File: src/rtl/instr_encoder.sv
// ---------------------------------------------------------------------------
// instr_encoder
//
// Builds 32-bit MIPS instruction words from symbolic requests (a mnemonic
// index plus raw register/immediate/target fields). It queues them in a
// small FIFO and streams them into instruction memory through a write port
// with an auto-incrementing word address. The boot/test loader uses it to
// lay down programs.
//
// Parameters
//   DEPTH   FIFO entries (power of two, >= 2)
//   ADDR_W  instruction-memory word-address width
//
// Ports
//   clk          clock
//   rst_n        synchronous active-low reset
//   inValid      request valid
//   inReady      encoder can accept a request (FIFO not full)
//   mnem         mnemonic index, 0..38 legal
//   rs/rt/rd     register fields
//   shamt        shift amount
//   imm          immediate / branch offset
//   target       jump target
//   loadAddr     load write address from baseAddr
//   baseAddr     new write address
//   flush        discard FIFO contents
//   clrErr       clear illegalFlag
//   memWrEn      write request to instruction memory
//   memReady     memory accepts the write this cycle
//   memAddr      word address of the current write
//   memData      instruction word of the current write
//   illegalFlag  sticky: an unmapped mnemonic was accepted
//   wordCount    words written since reset, saturating at 0xFFFF
//   empty        FIFO empty
// ---------------------------------------------------------------------------
module instr_encoder #(
    parameter int DEPTH  = 4,
    parameter int ADDR_W = 10
) (
    input  logic              clk,
    input  logic              rst_n,
    input  logic              inValid,
    output logic              inReady,
    input  logic [5:0]        mnem,
    input  logic [4:0]        rs,
    input  logic [4:0]        rt,
    input  logic [4:0]        rd,
    input  logic [4:0]        shamt,
    input  logic [15:0]       imm,
    input  logic [25:0]       target,
    input  logic              loadAddr,
    input  logic [ADDR_W-1:0] baseAddr,
    input  logic              flush,
    input  logic              clrErr,
    output logic              memWrEn,
    input  logic              memReady,
    output logic [ADDR_W-1:0] memAddr,
    output logic [31:0]       memData,
    output logic              illegalFlag,
    output logic [15:0]       wordCount,
    output logic              empty
);

    localparam int PTR_W = $clog2(DEPTH);

    localparam logic [PTR_W:0]    PTR_ONE  = (PTR_W + 1)'(1);
    localparam logic [ADDR_W-1:0] ADDR_ONE = ADDR_W'(1);
    localparam logic [15:0]       COUNT_MAX = 16'hFFFF;

    // Instruction format selected by the mnemonic.
    typedef enum logic [1:0] {
        KIND_ILLEGAL,
        KIND_R,
        KIND_I,
        KIND_J
    } kind_t;

    kind_t       kind;
    logic [5:0]  funct;
    logic [5:0]  opcode;
    logic [31:0] encoded;

    // FIFO storage and pointers. Pointers carry one extra wrap bit so that
    // full and empty can be told apart when the index bits match.
    logic [31:0]      storage [DEPTH];
    logic [PTR_W:0]   head_ptr;
    logic [PTR_W:0]   tail_ptr;
    logic             full;
    logic             accept;
    logic             legal;
    logic             push;
    logic             pop;

    logic [ADDR_W-1:0] addr_reg;
    logic [15:0]       count_reg;
    logic              illegal_reg;

    // Mnemonic lookup: picks the format and the funct (R-type) or opcode
    // (I/J-type). Anything above 38 is illegal.
    always_comb begin
        kind   = KIND_ILLEGAL;
        funct  = 6'b000000;
        opcode = 6'b000000;
        case (mnem)
            6'd0:  begin kind = KIND_R; funct = 6'b100000; end // add
            6'd1:  begin kind = KIND_R; funct = 6'b100010; end // sub
            6'd2:  begin kind = KIND_R; funct = 6'b100001; end // addu
            6'd3:  begin kind = KIND_R; funct = 6'b100011; end // subu
            6'd4:  begin kind = KIND_R; funct = 6'b100100; end // and
            6'd5:  begin kind = KIND_R; funct = 6'b100101; end // or
            6'd6:  begin kind = KIND_R; funct = 6'b100110; end // xor
            6'd7:  begin kind = KIND_R; funct = 6'b000000; end // sll
            6'd8:  begin kind = KIND_R; funct = 6'b000010; end // srl
            6'd9:  begin kind = KIND_R; funct = 6'b000011; end // sra
            6'd10: begin kind = KIND_R; funct = 6'b101010; end // slt
            6'd11: begin kind = KIND_R; funct = 6'b011000; end // mul
            6'd12: begin kind = KIND_R; funct = 6'b011001; end // madd
            6'd13: begin kind = KIND_R; funct = 6'b011010; end // maddu
            6'd14: begin kind = KIND_R; funct = 6'b001000; end // jr
            6'd15: begin kind = KIND_R; funct = 6'b110000; end // add.s
            6'd16: begin kind = KIND_R; funct = 6'b110001; end // sub.s
            6'd17: begin kind = KIND_R; funct = 6'b110010; end // c.eq.s
            6'd18: begin kind = KIND_R; funct = 6'b110011; end // c.le.s
            6'd19: begin kind = KIND_R; funct = 6'b110100; end // c.lt.s
            6'd20: begin kind = KIND_R; funct = 6'b110101; end // c.ge.s
            6'd21: begin kind = KIND_R; funct = 6'b110110; end // c.gt.s
            6'd22: begin kind = KIND_R; funct = 6'b011110; end // mov.s
            6'd23: begin kind = KIND_I; opcode = 6'b001000; end // addi
            6'd24: begin kind = KIND_I; opcode = 6'b001001; end // addiu
            6'd25: begin kind = KIND_I; opcode = 6'b000100; end // beq
            6'd26: begin kind = KIND_I; opcode = 6'b000101; end // bne
            6'd27: begin kind = KIND_I; opcode = 6'b000110; end // bgt
            6'd28: begin kind = KIND_I; opcode = 6'b000111; end // bgte
            6'd29: begin kind = KIND_I; opcode = 6'b001100; end // ble
            6'd30: begin kind = KIND_I; opcode = 6'b001101; end // bleq
            6'd31: begin kind = KIND_I; opcode = 6'b010011; end // bgtu
            6'd32: begin kind = KIND_I; opcode = 6'b100011; end // lw
            6'd33: begin kind = KIND_I; opcode = 6'b101011; end // sw
            6'd34: begin kind = KIND_I; opcode = 6'b001111; end // lui
            6'd35: begin kind = KIND_I; opcode = 6'b001010; end // slti
            6'd36: begin kind = KIND_I; opcode = 6'b001011; end // seq
            6'd37: begin kind = KIND_J; opcode = 6'b000010; end // j
            6'd38: begin kind = KIND_J; opcode = 6'b000011; end // jal
            default: begin kind = KIND_ILLEGAL; end
        endcase
    end

    // Word assembly. Fields that a format does not use are passed through
    // verbatim rather than zeroed, so the loader sees exactly what it sent.
    always_comb begin
        encoded = 32'd0;
        case (kind)
            KIND_R:  encoded = {6'b000000, rs, rt, rd, shamt, funct};
            KIND_I:  encoded = {opcode, rs, rt, imm};
            KIND_J:  encoded = {opcode, target};
            default: encoded = 32'd0;
        endcase
    end

    // Handshake qualifiers. An illegal mnemonic still completes the input
    // handshake but never reaches the FIFO; a flush discards any push.
    assign full    = (head_ptr[PTR_W] != tail_ptr[PTR_W]) &&
                     (head_ptr[PTR_W-1:0] == tail_ptr[PTR_W-1:0]);
    assign empty   = (head_ptr == tail_ptr);
    assign inReady = !full;
    assign memWrEn = !empty;
    assign legal   = (kind != KIND_ILLEGAL);
    assign accept  = inValid && inReady;
    assign push    = accept && legal && !flush;
    assign pop     = memWrEn && memReady;

    // FIFO. Reset clears the storage so the head reads as zero afterwards.
    // Flush moves the tail onto the post-pop head, which lets a pop on the
    // same edge complete while everything behind it is dropped.
    always_ff @(posedge clk) begin
        if (!rst_n) begin
            head_ptr <= '0;
            tail_ptr <= '0;
            for (int i = 0; i < DEPTH; i++) begin
                storage[i] <= 32'd0;
            end
        end else begin
            if (pop) begin
                head_ptr <= head_ptr + PTR_ONE;
            end
            if (flush) begin
                tail_ptr <= head_ptr + {{PTR_W{1'b0}}, pop};
            end else if (push) begin
                storage[tail_ptr[PTR_W-1:0]] <= encoded;
                tail_ptr <= tail_ptr + PTR_ONE;
            end
        end
    end

    // Write address. A load wins over the post-pop increment: the popped
    // word goes out at the old address and the next one lands at baseAddr.
    always_ff @(posedge clk) begin
        if (!rst_n) begin
            addr_reg <= '0;
        end else if (loadAddr) begin
            addr_reg <= baseAddr;
        end else if (pop) begin
            addr_reg <= addr_reg + ADDR_ONE;
        end
    end

    // Saturating count of completed memory writes.
    always_ff @(posedge clk) begin
        if (!rst_n) begin
            count_reg <= 16'd0;
        end else if (pop && (count_reg != COUNT_MAX)) begin
            count_reg <= count_reg + 16'd1;
        end
    end

    // Sticky illegal-mnemonic flag; a new illegal request beats clrErr.
    always_ff @(posedge clk) begin
        if (!rst_n) begin
            illegal_reg <= 1'b0;
        end else if (accept && !legal) begin
            illegal_reg <= 1'b1;
        end else if (clrErr) begin
            illegal_reg <= 1'b0;
        end
    end

    assign memData     = storage[head_ptr[PTR_W-1:0]];
    assign memAddr     = addr_reg;
    assign wordCount   = count_reg;
    assign illegalFlag = illegal_reg;

endmodule

File: config.mk
export PLATFORM = asap7
export DESIGN_NAME = instr_encoder
export DESIGN_NICKNAME = d
export VERILOG_FILES = /design/src/rtl/instr_encoder.sv
export SDC_FILE = /design/constraint.sdc
export NUM_CORES = 1
export LEC_CHECK = 0
export ABC_AREA = 1
export BUFFER_PORTS_ARGS = -buffer_cell BUFx2_ASAP7_75t_R
export CAP_MARGIN = 15
export CORE_ASPECT_RATIO = 1.1
export CORE_MARGIN = 1
export CORE_UTILIZATION = 45
export CORNER = WC
export CTS_BUF_LIST = BUFx16f_ASAP7_75t_R
export DETAILED_ROUTE_END_ITERATION = 8
export GPL_TIMING_DRIVEN = 1
export PLACE_DENSITY = 0.66
export SYNTH_ARGS = -nofsm -noshare
export SYNTH_HDL_FRONTEND = slang
export SYNTH_SLANG_ARGS = --single-unit
File: constraint.sdc
# times in ps, capacitances in fF
create_clock -name clk -period 1190 [get_ports clk]
set_input_delay 59.5 -clock clk [delete_from_list [all_inputs] [get_ports clk]]
set_output_delay 59.5 -clock clk [all_outputs]
set_load 10 [all_outputs]
======== Yosys cells after proc, flatten, opt, wreduce, memory -nomap -nowiden ========
Memories as Yosys holds them, arrays and structs flattened. A register that Yosys moved wholly into a read port is not among the register bits.
Cells that the tools add are included.
storage, ports and cells
  memories ................................ 1
  word-level logic and storage cells ...... 96
  output and inout port bits .............. 62
  bits in registers ....................... 33
  bits in read-only memories .............. 0
  RAM bits ................................ 128
  latch bits .............................. 0
cells by class
  magnitude comparators ................... 0
  divide/modulo/power cells ............... 0
  $add $sub $neg .......................... 5
  multiply operators ...................... 0
  equality and inequality tests ........... 45
  reduce and logical (&&, ||, !) cells .... 20
  muxes and demuxes ....................... 20
  bitwise gates (word level) .............. 0
  shifts and indexed selects .............. 0
memories
  name     words  bits a word  read ports  clocked after Yosys merged registers in  wr ports  line  RTL
  storage  4      32           1           1                                        4         85    logic [31:0] storage [DEPTH];
operator list
  operator                 count
  $pmux W6 S22             1
  $eq A6 B5 Y1 const B     16
  $pmux W32 S3             1
  $pmux W6 S16             1
  $eq A6 B4 Y1 const B     8
  $eq A6 B6 Y1 const B     7
  $mux W32                 1
  $reduce_or A32 Y1        1
  $eq A6 B3 Y1 const B     4
  $reduce_or A23 Y1        1
  $mux W10                 2
  $add A16 B1 Y16 const B  1
  $ne A16 B16 Y1 const B   1
  $reduce_or A14 Y1        1
  $eq A6 B2 Y1 const B     2
  $add A10 B1 Y10 const B  1
  $mux W1                  8
  $reduce_bool A2 Y1       4
  $logic_and A1 B1 Y1      7
  $add A3 B1 Y3 const B    2
  $eq A6 B1 Y1 const B     1
  $logic_not A6 Y1         1
  $mux W2                  3
  $mux W3                  2
  other kinds (9)          13

======== Longest topological paths before layout ========
Gate-level depths: netlist (run 1).
  depth after elaboration ................. 12
  mapped depth ............................ 13

======== Worst setup path before layout (run 1) ========
OpenSTA, ideal clock, no wires.
  path kind ............................... register to register
  start ................................... register tail_ptr[1]
  end ..................................... register addr_reg[3], in the netlist memAddr[3]
  period minus slack after synthesis ...... 552.6 ps
  stages on the path, launching flop included .. 9
  data arrival time ....................... 524.2 ps
  data required time ...................... 1,161.6 ps
  path buffers ............................ 0
  library setup time ...................... 28.4 ps
  path slack .............................. 637.4 ps
  path through ............................ DFFHQNx1 -> XNOR2x2 -> NAND2x1 -> NOR2x1 -> INVx1 -> AO21x1 -> INVx1 -> AO22x1 -> OA21x2
on the way
  longest elaborated chain between the ends .. 4
ends and longest elaborated chain
  element                              line  RTL
  start, declared                      87    logic [PTR_W:0] tail_ptr;
  start signal, assigned               187   tail_ptr <= head_ptr + {{PTR_W{1'b0}}, pop};
  start signal, assigned               190   tail_ptr <= tail_ptr + PTR_ONE;
  $eq A3 B3 Y1                         164   assign empty = (head_ptr == tail_ptr);
  net empty                            61    output logic empty
  $logic_not A1 Y1                     166   assign memWrEn = !empty;
  net memWrEn                          55    output logic memWrEn,
  $logic_and A1 B1 Y1                  170   assign pop = memWrEn && memReady;
  $reduce_bool A2 Y1 (no source line)  --
  end signal, assigned                 201   addr_reg <= baseAddr;
  end signal, assigned                 203   addr_reg <= addr_reg + ADDR_ONE;
  end, declared                        94    logic [ADDR_W-1:0] addr_reg;
The timed path passes the listed nets, and every way through them passes these cells.
A chain may end at the register's enable or synchronous reset.

==> impl_metrics.env, run 1 <==
export IMPL_status="finished clean"
export IMPL_fp_dieH_um=20.7
export IMPL_start_util_pct=45.3
export IMPL_syn_to_final_growth_pct=12.4
export IMPL_cts_tree="built"
export IMPL_drcViolationCount=0
export IMPL_cts_buffers=17
export IMPL_layout_common_cells="NAND2x1, INVx1, AO21x1"
export IMPL_fin_tns_setup_ps=0
export IMPL_rows=69
export IMPL_drt_total_wl_mm=2.93
export IMPL_required_ps=1255
export IMPL_cts_num_sinks=163
export IMPL_cts_hold_buf=0
export IMPL_first_pass_iters=4
export IMPL_whs_ps=7.17
export IMPL_yosysWarnings=1
export IMPL_hold_path_class="primary input to flip-flop"
export IMPL_hpwl_mm=1.99
export IMPL_ant_nets=0
export IMPL_coreArea_um2=316
export IMPL_clock_latency_ps=86
export IMPL_power_density_mw_per_mm2=2630
export IMPL_clk_path_buf_depth=2
export IMPL_die_area_um2=394
export IMPL_syn_area_um2=143
export IMPL_r2r_cells=10
export IMPL_grt_pass1_wl_mm=4.68
export IMPL_synth_seq_cells=163
export IMPL_tightest_slew_ps=263
export IMPL_n_fill_cell=1685
export IMPL_clk_pin_slew_worst_paths_ps=20
export IMPL_hold_path_depth=3
export IMPL_period_needed_ps=814
export IMPL_grt_usage_pct=9.23
export IMPL_critical_path_class="primary input to flip-flop"
export IMPL_yosysSeqAreaShare_pct=33.2
export IMPL_rsz0062_at_grt="no"
export IMPL_diodes=0
export IMPL_start_kind="primary input"
export IMPL_drv_slew=0
export IMPL_synth_cell_types=33
export IMPL_post_cts_resized=0
export IMPL_fin_skew_ps=8.58
export IMPL_vias=9828
export IMPL_cp_data_arrival_time_ps=879
export IMPL_routedWlPerCell_um=1.98
export IMPL_grt_pass1_vias=9470
export IMPL_cts_root_buf="BUFx16f"
export IMPL_setup_viol_count_final=0
export IMPL_ios=147
export IMPL_layout_commonest_cell="NAND2x1"
export IMPL_fmax_ghz=1.23
export IMPL_cap_viol_max_count=0
export IMPL_p_leak_nw=2050
export IMPL_finalHoldViolCount=0
export IMPL_fin_crit_sh_pct=68.4
export IMPL_avgSynthCellArea_um2=0.118
export IMPL_die_w_um=19.0
export IMPL_max_vdd_ir_drop_uv=1490
export IMPL_viasPerCell=6.65
export IMPL_syn_nets=1300
export IMPL_drt_initial_drc_count=178
export IMPL_path_max_fanout=24
export IMPL_slew_headroom_pct=17.7
export IMPL_overflow=0
export IMPL_routabilityCongestion=0.553
export IMPL_crit_path_end_kind="flip-flop"
export IMPL_drive_gt1_share_pct=22.7
export IMPL_numPortBuffers=146
export IMPL_grt_max_degree=65
export IMPL_htreeDepth=4
export IMPL_cts_setup_buffers=0
export IMPL_nets=1412
export IMPL_synth_cells=1215
[critical path, cell delays in order]
cell     delay, ps
BUFx2           49
XNOR2x1         54
INVx2           67
NAND2x2         44
OAI21x1         78
INVx1           38
NAND2x1         22
OAI21x1         53
NOR2x2         115
NAND2x2         99
BUFx2          141
OAI21x1         35
[sequential cells by signal, summed over array words and instances, names as in the netlist, named ones only]
signal / flops
illegalFlag: 1
wordCount: 16
tail_ptr: 3
storage: 128
memAddr: 10
head_ptr: 3
[synthesized netlist by cell type]
| cell | instances | area [um^2] |
|---|---|---|
| OA21x2 | 19 | 1.94 |
| NAND3x1 | 5 | 0.802 |
| OAI22x1 | 1 | 0.146 |
| NAND2x2 | 41 | 5.98 |
| OA211x2 | 2 | 0.233 |
| NAND2x1 | 214 | 18.7 |
| AOI211x1 | 2 | 0.350 |
| BUFx12f | 6 | 1.57 |
| DFFHQNx1 | 163 | 47.5 |
| AND3x1 | 27 | 2.36 |
| OR2x2 | 2 | 0.175 |
| AND4x1 | 5 | 0.510 |
| OR3x1 | 4 | 0.350 |
| XNOR2x2 | 4 | 0.642 |
| AO21x1 | 163 | 14.3 |
| XNOR2x1 | 1 | 0.175 |
| XOR2x2 | 8 | 1.28 |
| NOR3x1 | 5 | 0.802 |
| AND2x2 | 19 | 1.66 |
| INVx2 | 6 | 0.350 |
| AOI21x1 | 28 | 3.27 |
| BUFx6f | 11 | 1.60 |
| AOI22x1 | 6 | 0.875 |
| INVx4 | 1 | 0.0875 |
| BUFx2 | 44 | 3.21 |
| NOR2x2 | 7 | 1.02 |
| AOI221x1 | 2 | 0.408 |
| AO22x1 | 3 | 0.394 |
| OAI21x1 | 161 | 18.8 |
| BUFx3 | 2 | 0.175 |
| INVx1 | 195 | 8.53 |
| INVx3 | 2 | 0.146 |
| NOR2x1 | 56 | 4.90 |
[final timing paths]
path,start,endpoint,slack [ps]
hold / removal,baseAddr[7],memAddr[7],7
setup / recovery,mnem[0],storage[2][4],376
setup reg to reg,tail_ptr[1],storage[1][1],430
hold reg to reg,wordCount[6],wordCount[6],78
[final cells by class]
type	instances	area (um^2)	area share, %
Inverter	204	9.17	5.69
Clock inverter	14	3.02	1.87
Tap cell	138	4.02	2.50
Multi-Input combinational cell	785	80.0	49.7
Sequential cell	163	47.6	29.5
Timing Repair Buffer	156	11.5	7.12
Clock buffer	18	5.77	3.58
[routing by layer]
| metal | wire length [um] | track usage (%) |
|---|---|---|
| M2 | 1180 | 21.1 |
| M3 | 1450 | 18.8 |
| M4 | 220 | 2.74 |
| M5 | 75 | 2.24 |
| M6 | 0 | 0 |
| M7 | 0 | 0 |
[kinds of logic (layout without fill, tap and decap cells)]
logic type / Yosys count / after routing / synth area share (%)
DFF: 163 / 163 / 33.2
AOI/OAI and AO/OA: 387 / 387 / 28.4
and+or+nand+nor: 385 / 385 / 26.0
buffers and inverters: 267 / 392 / 10.9
xor gates and xnor gates: 13 / 13 / 1.47
[metrics by stage]
step	worst slack, ps	power, mW	instance area (um^2)	utilization [%]	std cells
floorplan	637	0.254	143	-	1215
global placement	314	0.278	152	48.2	1446
detailed placement	299	0.278	152	48.2	1446
CTS	380	0.427	161	51.0	1478
global route	339	0.435	161	51.0	1478
finish	376	0.424	161	51.0	1478
[where the power goes]
part	switching [mW]	internal, mW	leakage [nW]	total [mW]
combinational	0.0918	0.0410	1480	0.134
sequential	0.00516	0.133	415	0.139
clock	0.0631	0.0880	156	0.151
Note: power is estimated with default switching activity, not from simulation.
==> run 2, diff against run 1 <==
- ABC_AREA: 1 -> 0
- PLACE_DENSITY: 0.66 -> 0.67
- clock period: 1190 -> 770 ps (I/O delays scaled with it)
==> impl_metrics.env, run 2 <==
export IMPL_finalHoldViolCount=0
export IMPL_diodes=0
export IMPL_syn_nets=1080
export IMPL_largest_reg_flops=128
export IMPL_grt_pass1_vias=8302
export IMPL_pre_cts_slack_ps=173
export IMPL_path_max_fanout=22
export IMPL_design_area_um2=142
export IMPL_power_density_mw_per_mm2=4030
export IMPL_die_area_um2=352
export IMPL_drt_initial_drc_count=240
export IMPL_avgSynthCellArea_um2=0.127
export IMPL_syn_to_final_growth_pct=12.3
export IMPL_clk_path_buf_depth=2
export IMPL_p_leak_nw=1880
export IMPL_drv_slew=0
export IMPL_fin_skew_ps=8.26
export IMPL_routedWlPerCell_um=2.13
export IMPL_drt_total_wl_mm=2.61
export IMPL_setup_viol_count_final=0
export IMPL_hold_path_class="primary input to flip-flop"
export IMPL_cts_tree="built"
export IMPL_p_total_mw=0.572
export IMPL_critical_path_class="flip-flop to flip-flop"
export IMPL_synth_cells=995
export IMPL_numPortBuffers=146
export IMPL_path_cells="XOR2x1, OR3x1, AND5x2, NAND2x2, BUFx2, OAI22x1"
export IMPL_cap_viol_max_count=0
export IMPL_crit_path_end_kind="flip-flop"
export IMPL_place_area_um2=134
export IMPL_period_needed_ps=608
export IMPL_rrSetupSlack_ps=162
export IMPL_htreeDepth=4
export IMPL_ios=147
export IMPL_regMostFlops="storage"
export IMPL_cts_num_sinks=163
export IMPL_layout_commonest_cell="DFFHQNx1"
export IMPL_yosysSeqAreaShare_pct=37.6
export IMPL_clock_latency_ps=85
export IMPL_fp_dieH_um=19.6
export IMPL_crit_path_top_delay_cell="DFFHQNx1"
export IMPL_n_fill_cell=1465
export IMPL_fin_crit_sh_pct=79.0
export IMPL_synth_cell_types=44
export IMPL_synth_top_cell_area_share_pct=37.6
export IMPL_fmax_ghz=1.64
export IMPL_slew_headroom_pct=29.7
export IMPL_ys_flop_type="DFFHQNx1"
export IMPL_drive_gt1_share_pct=31.1
export IMPL_yosysMostFrequentCell="DFFHQNx1"
export IMPL_cts_root_buf="BUFx16f"
export IMPL_max_vdd_ir_drop_uv=2410
export IMPL_routabilityCongestion=0.538
export IMPL_ant_nets=0
export IMPL_first_pass_iters=4
export IMPL_crit_path_max_incr_delay_ps=114
export IMPL_viasPerCell=7.33
export IMPL_start_kind="flip-flop"
export IMPL_grt_pass1_wl_mm=4.07
export IMPL_yosysTopAreaCell="DFFHQNx1"
export IMPL_tightest_slew_ps=225
export IMPL_synth_seq_cells=163
export IMPL_status="finished clean"
export IMPL_clk_pin_slew_worst_paths_ps=19
export IMPL_coreArea_um2=275
export IMPL_die_w_um=18.0
export IMPL_grt_max_degree=53
export IMPL_syn_area_um2=126
export IMPL_cts_buffers=17
export IMPL_required_ps=836
export IMPL_nets=1167
export IMPL_cp_data_arrival_time_ps=675
export IMPL_overflow=0
export IMPL_layout_common_cells="DFFHQNx1, BUFx2, INVx1"
export IMPL_start_util_pct=45.9
export IMPL_rsz0062_at_grt="no"
export IMPL_yosysWarnings=1
export IMPL_ys_top_cells_by_area="DFFHQNx1, AO21x1, OAI22x1, INVx1, OA211x2"
export IMPL_synthTopCellsByCount="DFFHQNx1, INVx1, AO21x1"
export IMPL_fin_tns_setup_ps=0
export IMPL_rows=64
export IMPL_vias=8960
export IMPL_hpwl_mm=1.81
export IMPL_drcViolationCount=0
export IMPL_grt_usage_pct=8.93
export IMPL_async_reset_ff_share_pct=0
export IMPL_timing_final_ws_setup_ps=162
-- run 2: cell count changes after synthesis, sizes merged, moves of 23 or more --
cell   before  now
AND2       19   50
AO21      163  124
OAI21     161   13
INV       204  137
AO32        0   25
NAND2     255   59
AND3       27   50
OAI22       1   69
BUF        63   93
OA211       2   42
-- run 2: per-layer routing --
layer  global-route usage, %  routed length [um]  up-vias
M1                         -                   -     3575
M2                      20.7                1030     4785
M3                      17.5                1240      493
M4                      2.83                 238      107
M5                      2.53                  94        0
M6                         0                   0        0
M7                         0                   0        -
-- run 2: path summary, 6_finish.rpt --
kind                                        to  depth (start not counted)           start
worst max register to register  storage[2][13]                          6     head_ptr[0]
worst min register to register  storage[3][26]                          1  storage[3][26]
worst max-delay path            storage[2][13]                          6     head_ptr[0]
worst min-delay path                memAddr[3]                          4     baseAddr[3]
-- run 2: area by class of cell --
type | instances | area (um^2) | share of cell area, %
multi-input cells | 602 | 64.5 | 45.4
flip-flops and latches | 163 | 47.6 | 33.5
repair buffers | 161 | 11.9 | 8.39
clock buffers | 19 | 6.09 | 4.29
inverters | 137 | 6.01 | 4.23
well taps | 128 | 3.73 | 2.63
clock inverters | 13 | 2.14 | 1.51
-- run 2: power breakdown --
part           total, mW  leakage [nW]  switching [mW]  internal (mW)
Combinational      0.122          1310          0.0810         0.0395
Sequential         0.218           416         0.00793          0.210
Clock              0.232           157          0.0917          0.140
Total              0.572          1880           0.181          0.389
-- run 2: cells by family after synthesis --
group | after synthesis | synth area share, %
buffers and inverters | 230 | 11.4
AO/OA/AOI/OAI | 328 | 29.7
XOR/XNOR | 22 | 2.85
AND/OR/NAND/NOR | 252 | 18.5
flip-flops | 163 | 37.6
-- run 2: repair_timing --
action                    CTS  global route
setup buffers               0             0
hold endpoints to repair    1             0
gates resized for setup     0             0
hold buffers                1             0
-- run 2: worst max-delay path: cells and delay by family, from the launching register on --
kind	cells	cell delay, ps
AND/OR/NAND/NOR	3	287
AO/OA/AOI/OAI	1	29
flip-flops	1	114
buffers and inverters	1	93
XOR/XNOR	1	59
-- run 2: per-stage QoR --
step,utilization [%],hold WS [ps],std cells
after global placement,48.6,76.5,1190
after CTS,51.6,4.79,1223
after detailed placement,48.6,77.2,1190
final,51.6,7.65,1223
after global routing,51.6,6.14,1223
after floorplan,-,60.3,995
==> run 3, diff against run 2 <==
- clock period: 770 -> 600 ps (I/O delays scaled with it)
==> impl_metrics.env, run 3 (synthesized netlist as in run 2, its figures left out) <==
export IMPL_seq_power_share_pct=37.7
export IMPL_cts_root_buf="BUFx16f"
export IMPL_regMostFlops="storage"
export IMPL_crit_path_max_incr_delay_ps=107
export IMPL_coreArea_um2=275
export IMPL_fin_cells=1238
export IMPL_n_fill_cell=1401
export IMPL_routabilityCongestion=0.540
export IMPL_drv_slew=0
export IMPL_crit_top_cell="BUFx2"
export IMPL_drive_gt1_share_pct=32.0
export IMPL_drt_total_wl_mm=2.61
export IMPL_grt_pass1_vias=8457
export IMPL_cts_buffers=17
export IMPL_path_max_fanout=15
export IMPL_numPortBuffers=146
export IMPL_clk_path_buf_depth=2
export IMPL_switching_share_pct=31.6
export IMPL_overflow=0
export IMPL_cts_num_sinks=163
export IMPL_p_comb_share_pct=21.7
export IMPL_grt_max_degree=54
export IMPL_cp_data_arrival_time_ps=591
export IMPL_drt_initial_drc_count=243
export IMPL_grt_pass1_wl_mm=4.13
export IMPL_cap_viol_max_count=0
export IMPL_fin_skew_ps=12.2
export IMPL_hpwl_mm=1.84
export IMPL_layout_commonest_cell="BUFx2"
export IMPL_largest_reg_flops=128
export IMPL_fin_crit_sh_pct=90.3
export IMPL_start_util_pct=45.9
export IMPL_setup_viol_count_final=0
export IMPL_die_w_um=18.0
export IMPL_critical_path_class="flip-flop to flip-flop"
export IMPL_cts_tree="built"
export IMPL_power_density_mw_per_mm2=5140
export IMPL_p_leak_nw=1900
export IMPL_fmax_ghz=1.85
export IMPL_finalHoldViolCount=0
export IMPL_required_ps=649
export IMPL_path_cells="XOR2x1, OR3x1, BUFx2, NAND2x2, OR5x1, BUFx2, OAI22x1"
export IMPL_clkPwrFrac_pct=40.6
export IMPL_power_switching_mw=0.232
export IMPL_slew_headroom_pct=35.9
export IMPL_grt_usage_pct=9.00
export IMPL_clock_latency_ps=87
export IMPL_post_cts_resized=0
export IMPL_max_vdd_ir_drop_uv=3160
export IMPL_tightest_slew_ps=205
export IMPL_htreeDepth=4
export IMPL_die_area_um2=352
export IMPL_place_area_um2=135
export IMPL_p_int_mw=0.501
export IMPL_syn_to_final_growth_pct=13.2
export IMPL_final_util_pct=52.0
export IMPL_vias=8962
export IMPL_diodes=0
export IMPL_viasPerCell=7.24
export IMPL_design_area_um2=143
export IMPL_rows=64
export IMPL_ios=147
export IMPL_status="finished clean"
export IMPL_layout_common_cells="BUFx2, DFFHQNx1, INVx1"
export IMPL_rsz0062_at_grt="no"
export IMPL_first_pass_iters=4
export IMPL_crit_path_end_kind="flip-flop"
export IMPL_period_needed_ps=542
export IMPL_clk_pin_slew_worst_paths_ps=19
export IMPL_fp_dieH_um=19.6
export IMPL_ant_nets=0
export IMPL_start_kind="flip-flop"
export IMPL_fin_tns_setup_ps=0
export IMPL_routedWlPerCell_um=2.11
export IMPL_dpl_cell_count=1199
export IMPL_nets=1182
export IMPL_drcViolationCount=0
export IMPL_hold_path_class="primary input to flip-flop"
export IMPL_crit_path_top_delay_cell="DFFHQNx1"
## run 3: cell count changes in the layout (fill, tap and decap cells not counted), moves of 2 or more
| cell | before | now |
|---|---|---|
| BUFx2 | 155 | 164 |
| BUFx3 | 4 | 7 |
| BUFx5 | 1 | 3 |
| INVx5 | 4 | 1 |
| INVx6 | 2 | 6 |
## run 3: worst max-delay path: cells and delay by family (launching register included)
| family | cells | cell delay (ps) |
|---|---|---|
| buffers and inverters | 2 | 136 |
| XOR/XNOR | 1 | 50 |
| AND/OR/NAND/NOR | 3 | 165 |
| AO/OA/AOI/OAI | 1 | 37 |
| flip-flops | 1 | 107 |
## run 3: what timing repair did
action,4_1_cts,5_1_grt
hold buffers,7,0
setup buffers,0,0
endpoints found under the hold margin,9,0
## run 3: through the flow
step | hold WS [ps] | setup slack [ps] | total power, mW
after detailed placement | 75.0 | 75.5 | 0.445
after global placement | 74.1 | 82.2 | 0.444
final | 4.72 | 58.4 | 0.736
after floorplan | 51.8 | 96.1 | 0.419
after CTS | 0.988 | 54.5 | 0.740
after global routing | 4.70 | 43.7 | 0.753
## run 3: worst paths after layout
check / from / endpoint / slack (ps) / cells past startpoint
worst max-delay path: head_ptr[1] / storage[0][12] / 58 / 7
worst min register to register: storage[3][6] / storage[3][6] / 77 / 1
worst max register to register: head_ptr[1] / storage[0][12] / 58 / 7
worst min-delay path: flush / tail_ptr[1] / 5 / 2
## run 3: layer usage
layer	global-route usage (%)	routed length (um)	up-vias
M7	0	0	-
M4	2.69	214	96
M2	20.3	1020	4811
M5	2.25	86	0
M1	-	-	3608
M6	0	0	0
M3	18.6	1290	447
## run 3: cell type report
class | instances | area (um^2) | area share, %
Multi-Input combinational cell | 602 | 64.5 | 45.1
Tap cell | 128 | 3.73 | 2.61
Timing Repair Buffer | 176 | 13.2 | 9.23
Sequential cell | 163 | 47.6 | 33.2
Clock buffer | 19 | 6.09 | 4.26
Inverter | 137 | 6.01 | 4.20
Clock inverter | 13 | 1.98 | 1.39
## run 3: power by group through the flow
stage / clock network, mW / logic, mW / registers [mW]
2_1_floorplan: 0 / 0.136 / 0.283
3_3_place_gp: 0 / 0.160 / 0.284
3_5_place_dp: 0 / 0.160 / 0.284
4_1_cts: 0.301 / 0.161 / 0.277
5_1_grt: 0.308 / 0.168 / 0.277
6_report: 0.299 / 0.160 / 0.277
